===== config.mk =====
export PLATFORM = asap7
export DESIGN_NAME = alu_seq
export DESIGN_NICKNAME = d
export VERILOG_FILES = /design/src/rtl/alu_seq.sv
export SDC_FILE = /design/constraint.sdc
export NUM_CORES = 2
export LEC_CHECK = 0
export BUFFER_PORTS_ARGS = -buffer_cell BUFx2_ASAP7_75t_R
export CORE_MARGIN = 2
export CORE_UTILIZATION = 64
export CORNER = TC
export CTS_CLUSTER_DIAMETER = 50
export DETAILED_ROUTE_END_ITERATION = 12
export PLACE_DENSITY = 0.83
export SLEW_MARGIN = 0
export SYNTH_ARGS = -nofsm -noshare
export SYNTH_HDL_FRONTEND = slang
export SYNTH_SLANG_ARGS = --single-unit

===== constraint.sdc =====
# times in ps, capacitances in fF
create_clock -name clk -period 846 [get_ports clk]
set_input_delay 169.2 -clock clk [delete_from_list [all_inputs] [get_ports clk]]
set_output_delay 169.2 -clock clk [all_outputs]
set_load 0.5 [all_outputs]

===== src/rtl/alu_seq.sv =====
// alu_seq: handshaked ALU with single-cycle ops and a WIDTH-cycle shift-add multiplier
module alu_seq #(
  parameter int WIDTH = 64
) (
  input  logic             clk,
  input  logic             rst_n,
  input  logic             in_valid,
  output logic             in_ready,
  input  logic [WIDTH-1:0] A,
  input  logic [WIDTH-1:0] B,
  input  logic [3:0]       ALU_control,
  output logic             out_valid,
  input  logic             out_ready,
  output logic [WIDTH-1:0] out,
  output logic             zero,
  output logic             illegal
);
  localparam int SHW = $clog2(WIDTH);
  typedef enum logic [1:0] {IDLE, MUL, DONE} state_t;
  state_t           r_state, w_next;
  logic [SHW-1:0]   r_cnt, w_sh;
  logic [WIDTH-1:0] r_mcand, r_mplier, r_acc, r_out, w_res, w_acc_next;
  logic             r_ill, w_ill, w_accept, w_is_mul, w_last;
  assign w_sh       = B[SHW-1:0];
  assign in_ready   = (r_state == IDLE) || (r_state == DONE && out_ready);
  assign w_accept   = in_valid && in_ready;
  assign w_is_mul   = ALU_control == 4'b1010;
  assign w_last     = &r_cnt;
  assign w_acc_next = r_acc + (r_mplier[0] ? r_mcand : '0);
  assign out_valid  = r_state == DONE;
  assign out        = r_out;
  assign zero       = r_out == '0;
  assign illegal    = r_ill;
  // Opcode decode for the single-cycle operations; MUL is handled by the iterative path
  always_comb begin
    w_res = '0;
    w_ill = 1'b0;
    case (ALU_control)
      4'b0000: w_res = A & B;
      4'b0001: w_res = A | B;
      4'b0010: w_res = A + B;
      4'b0110: w_res = A - B;
      4'b0111: w_res = {{(WIDTH-1){1'b0}}, $signed(A) < $signed(B)};
      4'b0011: w_res = A ^ B;
      4'b0100: w_res = A << w_sh;
      4'b0101: w_res = A >> w_sh;
      4'b1000: w_res = $signed(A) >>> w_sh;
      4'b1001: w_res = {{(WIDTH-1){1'b0}}, A < B};
      4'b1010: w_res = '0;
      default: w_ill = 1'b1;
    endcase
  end
  // Next state: MUL runs until the last multiplier bit; otherwise accepts win, DONE holds until taken
  always_comb begin
    w_next = r_state == MUL ? (w_last ? DONE : MUL) :
             w_accept ? (w_is_mul ? MUL : DONE) :
             (r_state == DONE && !out_ready) ? DONE : IDLE;
  end
  // State register
  always_ff @(posedge clk or negedge rst_n) begin
    if (!rst_n) r_state <= IDLE;
    else r_state <= w_next;
  end
  // Result and multiplier datapath; the final iteration writes straight into the result register
  always_ff @(posedge clk or negedge rst_n) begin
    if (!rst_n) begin
      r_out    <= '0;
      r_ill    <= 1'b0;
      r_cnt    <= '0;
      r_acc    <= '0;
      r_mcand  <= '0;
      r_mplier <= '0;
    end else if (w_accept) begin
      r_cnt    <= '0;
      r_acc    <= '0;
      r_mcand  <= A;
      r_mplier <= B;
      if (!w_is_mul) begin
        r_out <= w_res;
        r_ill <= w_ill;
      end
    end else if (r_state == MUL) begin
      r_cnt    <= r_cnt + 1'b1;
      r_acc    <= w_acc_next;
      r_mcand  <= r_mcand << 1;
      r_mplier <= r_mplier >> 1;
      if (w_last) begin
        r_out <= w_acc_next;
        r_ill <= 1'b0;
      end
    end
  end
endmodule

# [Word level (Yosys, flattened, before mapping)]
# Index checks and enable logic that the tools add are counted.
[classes] add_sub_neg=4 magnitude_cmp=2 eq_ne=13 shift=3 muxes=24 n_bitwise=3 n_reduce_logical=13
[ops] cell="64-bit 2-to-1 mux" n=11
[ops] cell="64-bit one-hot mux with 10 select lines" n=1
[ops] cell="64-bit adder" n=2
[ops] cell="64-bit < comparator" n=2
[ops] cell="64-bit AND" n=1
[ops] cell="64-bit logical NOT" n=1
[ops] cell="64-bit bitwise OR" n=1
[ops] cell="64-bit by 6-bit left shift with 64-bit output" n=1
[ops] cell="64-bit by 6-bit right shift with 64-bit output" n=1
[ops] cell="64-bit by 6-bit >>> shifter with 64-bit output" n=1
[ops] cell="64-bit subtractor" n=1
[ops] cell="64-bit XOR" n=1
[ops] cell="4-bit by 3-bit == test with 1-bit output (second input constant)" n=4
[ops] cell="4-bit == test (second input constant)" n=3
[ops] cell="6-bit 2-to-1 mux" n=2
[ops] cell="11-bit OR reduction" n=1
[ops] cell="2-bit 2-to-1 mux" n=5
[ops] cell="4-bit by 2-bit == test with 1-bit output (second input constant)" n=2
[ops] cell="6-bit by 1-bit adder with 6-bit output (second input constant)" n=1
[ops] cell="6-bit AND reduction" n=1
[ops] cell="1-bit 2-to-1 mux" n=5
[ops] cell="4-bit by 1-bit == test with 1-bit output (second input constant)" n=1
[ops] cell="4-bit logical NOT" n=1
[ops] cell="2-bit nonzero test" n=2
[ops] cell="other kinds (8)" n=10
[totals] register_bits=265 inputBits=136 elab_cells=69

# [Logic depth before layout (Yosys ltp)]
[logic_depth] word_depth=6 mapped_depth=21 mapped_depth_nobuf=17

# [Least setup slack after synthesis]
# Ideal clock, no wire load.
[synth_timing] path_type="reg-to-reg" from="register r_mplier[0]" to="register r_acc[62]" setup_ps=19.3 arrival_ps=697.6 slack_ps=129.1 stages_incl_launch_ff=22 period_less_slack_ps=716.9 cell_sequence="DFFASRHQNx1 > BUFx12f > BUFx12f > BUFx12f > BUFx6f > BUFx3 > BUFx4f > BUFx2 > BUFx2 > OR3x1 > FAx1 > OA21x2 > AO32x1 > OA211x2 > OA211x2 > OR3x2 > AO21x2 > AO21x1 > AO221x1 > XOR2x2 > AND3x1 > AO21x1"
[synth_between] elab_chain_cells=4
[synth_rtl] item="from (decl)" line_no="22" source="logic [WIDTH-1:0] r_mcand, r_mplier, r_acc, r_out, w_res, w_acc_next;"
[synth_rtl] item="from (signal assigned)" line_no="86" source="r_mplier <= r_mplier >> 1;"
[synth_rtl] item="64-bit 2-to-1 mux" line_no="29" source="assign w_acc_next = r_acc + (r_mplier[0] ? r_mcand : '0);"
[synth_rtl] item="64-bit adder" line_no="29"
[synth_rtl] item="64-bit 2-to-1 mux" line_no="82" source="end else if (r_state == MUL) begin"
[synth_rtl] item="64-bit 2-to-1 mux" line_no="73" source="end else if (w_accept) begin"
[synth_rtl] item="to (signal assigned)" line_no="84" source="r_acc <= w_acc_next;"
[synth_rtl] item="to (decl)" line_no="22"
# Every way passes these cells. The select of a mux whose other input is x is not followed.
# A chain may end at the register's enable or synchronous reset.

# [Final worst setup path]
[layout_timing] from="register r_mplier[0]" to="register r_out[62], in the netlist out[62]"
[layout_between] elab_chain_cells=5
[layout_rtl] item="64-bit 2-to-1 mux" line_no="29"
[layout_rtl] item="64-bit adder" line_no="29"
[layout_rtl] item="64-bit 2-to-1 mux" line_no="87" source="if (w_last) begin"
[layout_rtl] item="64-bit 2-to-1 mux" line_no="82"
[layout_rtl] item="64-bit 2-to-1 mux" line_no="73"
[layout_rtl] item="to (signal assigned)" line_no="79" source="r_out <= w_res;"
[layout_rtl] item="to (signal assigned)" line_no="88" source="r_out <= w_acc_next;"
[layout_rtl] item="to (decl)" line_no="22"
# Every way passes these cells. The select of a mux whose other input is x is not followed.

==> results.sh <==
export IMPL_status="finished, violations left"
export IMPL_violations="max-slew violations"
export IMPL_antenna_cells=0
export IMPL_root_buffer="BUFx8"
export IMPL_timing_rr_end="out[62]"
export IMPL_ys_seq_area_share_pct=15.5
export IMPL_numCtsBuffers=17
export IMPL_fin_tns_setup_ps=0
export IMPL_ys_warn_count=1
export IMPL_dr_first_iter_drc_count=2450
export IMPL_cts_sinks=265
export IMPL_pin_count=204
export IMPL_gr_usage_all_layers_pct=19.4
export IMPL_cts_hold_buf=0
export IMPL_ys_types=52
export IMPL_fp_dieW_microns=35.9
export IMPL_holdPathEnd="out[54]"
export IMPL_rrSetupSlack_ps=119
export IMPL_synth_area_leaders="DFFASRHQNx1 15%, AO21x1 10%, OA211x2 7.6%"
export IMPL_path_cells="BUFx24, BUFx24, NOR2x1, XNOR2x2, AO32x1, NAND2x1, OA21x2, OA21x2, INVx1, AO21x1, AO221x1, XOR2x2, AO21x1, AO21x1"
export IMPL_gp_congestion=0.792
export IMPL_hp_class="reg2reg"
export IMPL_maxSlewHeadroom_pct=-31.8
export IMPL_synth_flop_cell="DFFASRHQNx1"
export IMPL_whs_path_depth=1
export IMPL_r2r_start="r_mplier[0]"
export IMPL_path_max_fanout=106
export IMPL_clk_pin_slew_ps=19
export IMPL_dpl_worst_slack_ps=124
export IMPL_wl_m3_microns=9810
export IMPL_timing_critical_path_depth=14
export IMPL_cpMaxStageDelayCell="DFFASRHQNx1"
export IMPL_path_delay_family="compound AO/OA/AOI/OAI gates"
export IMPL_drtPass1Iterations=5
export IMPL_post_cts_resized=0
export IMPL_die_area_sq_um=1290
export IMPL_drc=0
export IMPL_wl_m4_microns=4680
export IMPL_coreArea_sq_um=1000
export IMPL_min_from="out[54]"
export IMPL_required_ps=914
export IMPL_num_rows=117
export IMPL_synth_largest_area_cell="DFFASRHQNx1"
export IMPL_p_leak_nw=511
export IMPL_grt_pass1_wl_microns=30800
export IMPL_h_tree_depth=1
export IMPL_synthToLayoutAreaGrowth_pct=1.48
export IMPL_initial_core_util_pct=64.7
export IMPL_fin_ws_ps=119
export IMPL_maxCapViolCount=0
export IMPL_grt_setup_unrepaired="no"
export IMPL_slew_violations=185
export IMPL_drive_gt1_share_pct=37.5
export IMPL_synth_cell_area_sq_um=649
export IMPL_endpoint_kind="flip-flop"
export IMPL_postRouteAntennaNets=0
export IMPL_clockBufferDepth=3
export IMPL_vias_per_cell=9.99
export IMPL_r2r_cells=14
export IMPL_m2Wirelength_microns=5750
export IMPL_die_y_microns=35.9
export IMPL_synthCells=5756
export IMPL_cts_tree="done"
export IMPL_postCtsSetupBuffers=0
export IMPL_clk_latency_ps=99
export IMPL_routedWlPerCell_microns=3.62
export IMPL_hold_viol=0
export IMPL_period_needed_ps=727
export IMPL_setup_viol=0
export IMPL_path_class="reg2reg"
export IMPL_dp_hpwl_microns=17400
export IMPL_path_buf_inv=3
export IMPL_p_per_area_nw_per_um2=2680
export IMPL_via_count=60800
export IMPL_slowest_delay_ps=114
export IMPL_grt_max_degree=159
export IMPL_cp_common_cell="AO21x1"
export IMPL_postSynthAreaPerCell_sq_um=0.113
export IMPL_vdd_ir_drop_max_v=0.00270
export IMPL_totalWireLength_microns=22000
export IMPL_nets=5924
export IMPL_grt_overflow_total=0
export IMPL_port_buffers=203
export IMPL_async_flop_share_pct=100
export IMPL_synth_top_area_share_pct=15.5
export IMPL_grt_pass1_vias=50300
export IMPL_arrival_ps=796
export IMPL_worst_pin_slew_ps=422
export IMPL_synth_seq_cells=265
export IMPL_finClkSkew_ps=16.3
export IMPL_fin_crit_sh_pct=86.0
export IMPL_start_kind="flip-flop"
export IMPL_fmax_mhz=1370
export IMPL_highest_layer="M7"
routing by layer:
layer	global-route usage, %	vias to the layer above
M2	41.3	31800
M7	0.460	-
M3	36.6	7381
M6	0.156	16
M4	8.79	1084
M5	8.30	85
M1	-	20500
flip-flops by register name (all words and copies together) (netlist names):
| name | count |
|---|---|
| illegal | 1 |
| out | 64 |
| r_acc | 64 |
| r_cnt | 6 |
| r_mcand | 64 |
| r_mplier | 64 |
| r_state | 2 |
synth_stat cells (all sizes together), types with 8 or more instances:
| cell | n |
|---|---|
| OAI21 | 136 |
| OA22 | 43 |
| AOI221 | 24 |
| OA211 | 422 |
| OAI22 | 28 |
| OR2 | 133 |
| OR4 | 29 |
| AO221 | 153 |
| XNOR2 | 186 |
| INV | 443 |
| AOI211 | 34 |
| AOI22 | 24 |
| NOR3 | 10 |
| AND5 | 12 |
| OR3 | 192 |
| OA33 | 8 |
| AOI21 | 163 |
| NAND2 | 368 |
| DFFASRHQN | 265 |
| AO222 | 8 |
| NAND3 | 14 |
| AO32 | 83 |
| AO211 | 10 |
| OA21 | 251 |
| AND4 | 52 |
| NOR2 | 243 |
| XOR2 | 125 |
| MAJ | 185 |
| OA31 | 16 |
| BUF | 510 |
| OR5 | 8 |
| AO21 | 742 |
| AND3 | 285 |
| AO31 | 17 |
| AND2 | 463 |
| AO22 | 56 |
power breakdown:
group          leakage [nW]  switching, mW  internal, mW  total [mW]
clock network          9.73          0.152         0.142       0.294
logic                   458          0.555         0.471        1.03
registers              43.5         0.0807         0.366       0.447
cells in the final DEF, fill, tap and decap left out, types with 16 or more instances in the layout:
master       Yosys  layout
NOR2x1         239     239
AND3x1         285     285
OA211x2        422     422
AOI221x1        24      24
OR4x1           29      29
OR2x2          133     133
AO32x1          81      81
OA22x2          43      43
XOR2x2         125     125
AOI22x1         24      24
AND2x2         463     463
AO221x1        153     153
TIEHIx1          1     265
AND4x1          50      50
OR3x1          191     191
AOI211x1        34      34
NAND2x1        368     368
BUFx2          475     197
AO22x1          56      56
MAJx2          185     185
OA21x2         251     251
XNOR2x2        179     179
OAI21x1        136     136
AO21x1         741     740
AO31x2          17      17
OAI22x1         28      28
BUFx3           21      33
DFFASRHQNx1    265     265
OA31x2          16      16
AOI21x1        163     163
INVx1          439     437
final cells by class:
| type | count | area [sq um] |
|---|---|---|
| clock inverters | 10 | 1.21 |
| flip-flops and latches | 265 | 100 |
| inverters | 443 | 19.5 |
| clock buffers | 19 | 5.39 |
| tie cells | 265 | 11.6 |
| well taps | 293 | 8.54 |
| repair buffers | 255 | 21.8 |
| fillers | 5528 | 344 |
| multi-input cells | 4537 | 490 |
stage by stage:
stage          hold WS (ps)  cells  util [%]  power, mW  instance area (sq um)
2_1_floorplan          57.0   6020         -       1.28                    661
3_3_place_gp           61.2   6057      65.0       1.43                    652
3_5_place_dp           61.0   6057      65.0       1.44                    652
4_1_cts                60.7   6086      65.6       1.73                    658
5_1_grt                62.6   6087      65.7       1.80                    659
6_report               60.6   6087      65.7       1.77                    659
how the worst max path moves through the flow:
| stage | startpoint | end | slack [ps] |
|---|---|---|---|
| floorplan | r_mplier[0] | r_acc[62] | 129 |
| global placement | A[1] | out[63] | 124 |
| detailed placement | A[1] | out[63] | 124 |
| CTS | r_mplier[0] | out[62] | 158 |
| global route | r_mplier[0] | out[62] | 96 |
| finish | r_mplier[0] | out[62] | 119 |
logic make-up (layout without fill, tap and decap cells):
kind of cell | after synthesis | in the layout | synth area share (%)
simple gates | 1809 | 1809 | 25.0
buf+inv | 953 | 727 | 8.99
other cells | 1 | 265 | 0.00674
flops | 265 | 265 | 15.5
xor+xnor | 311 | 311 | 7.70
fa+ha+maj | 189 | 189 | 3.86
compound gates | 2228 | 2228 | 39.0
(Power assumes the default switching activity.)
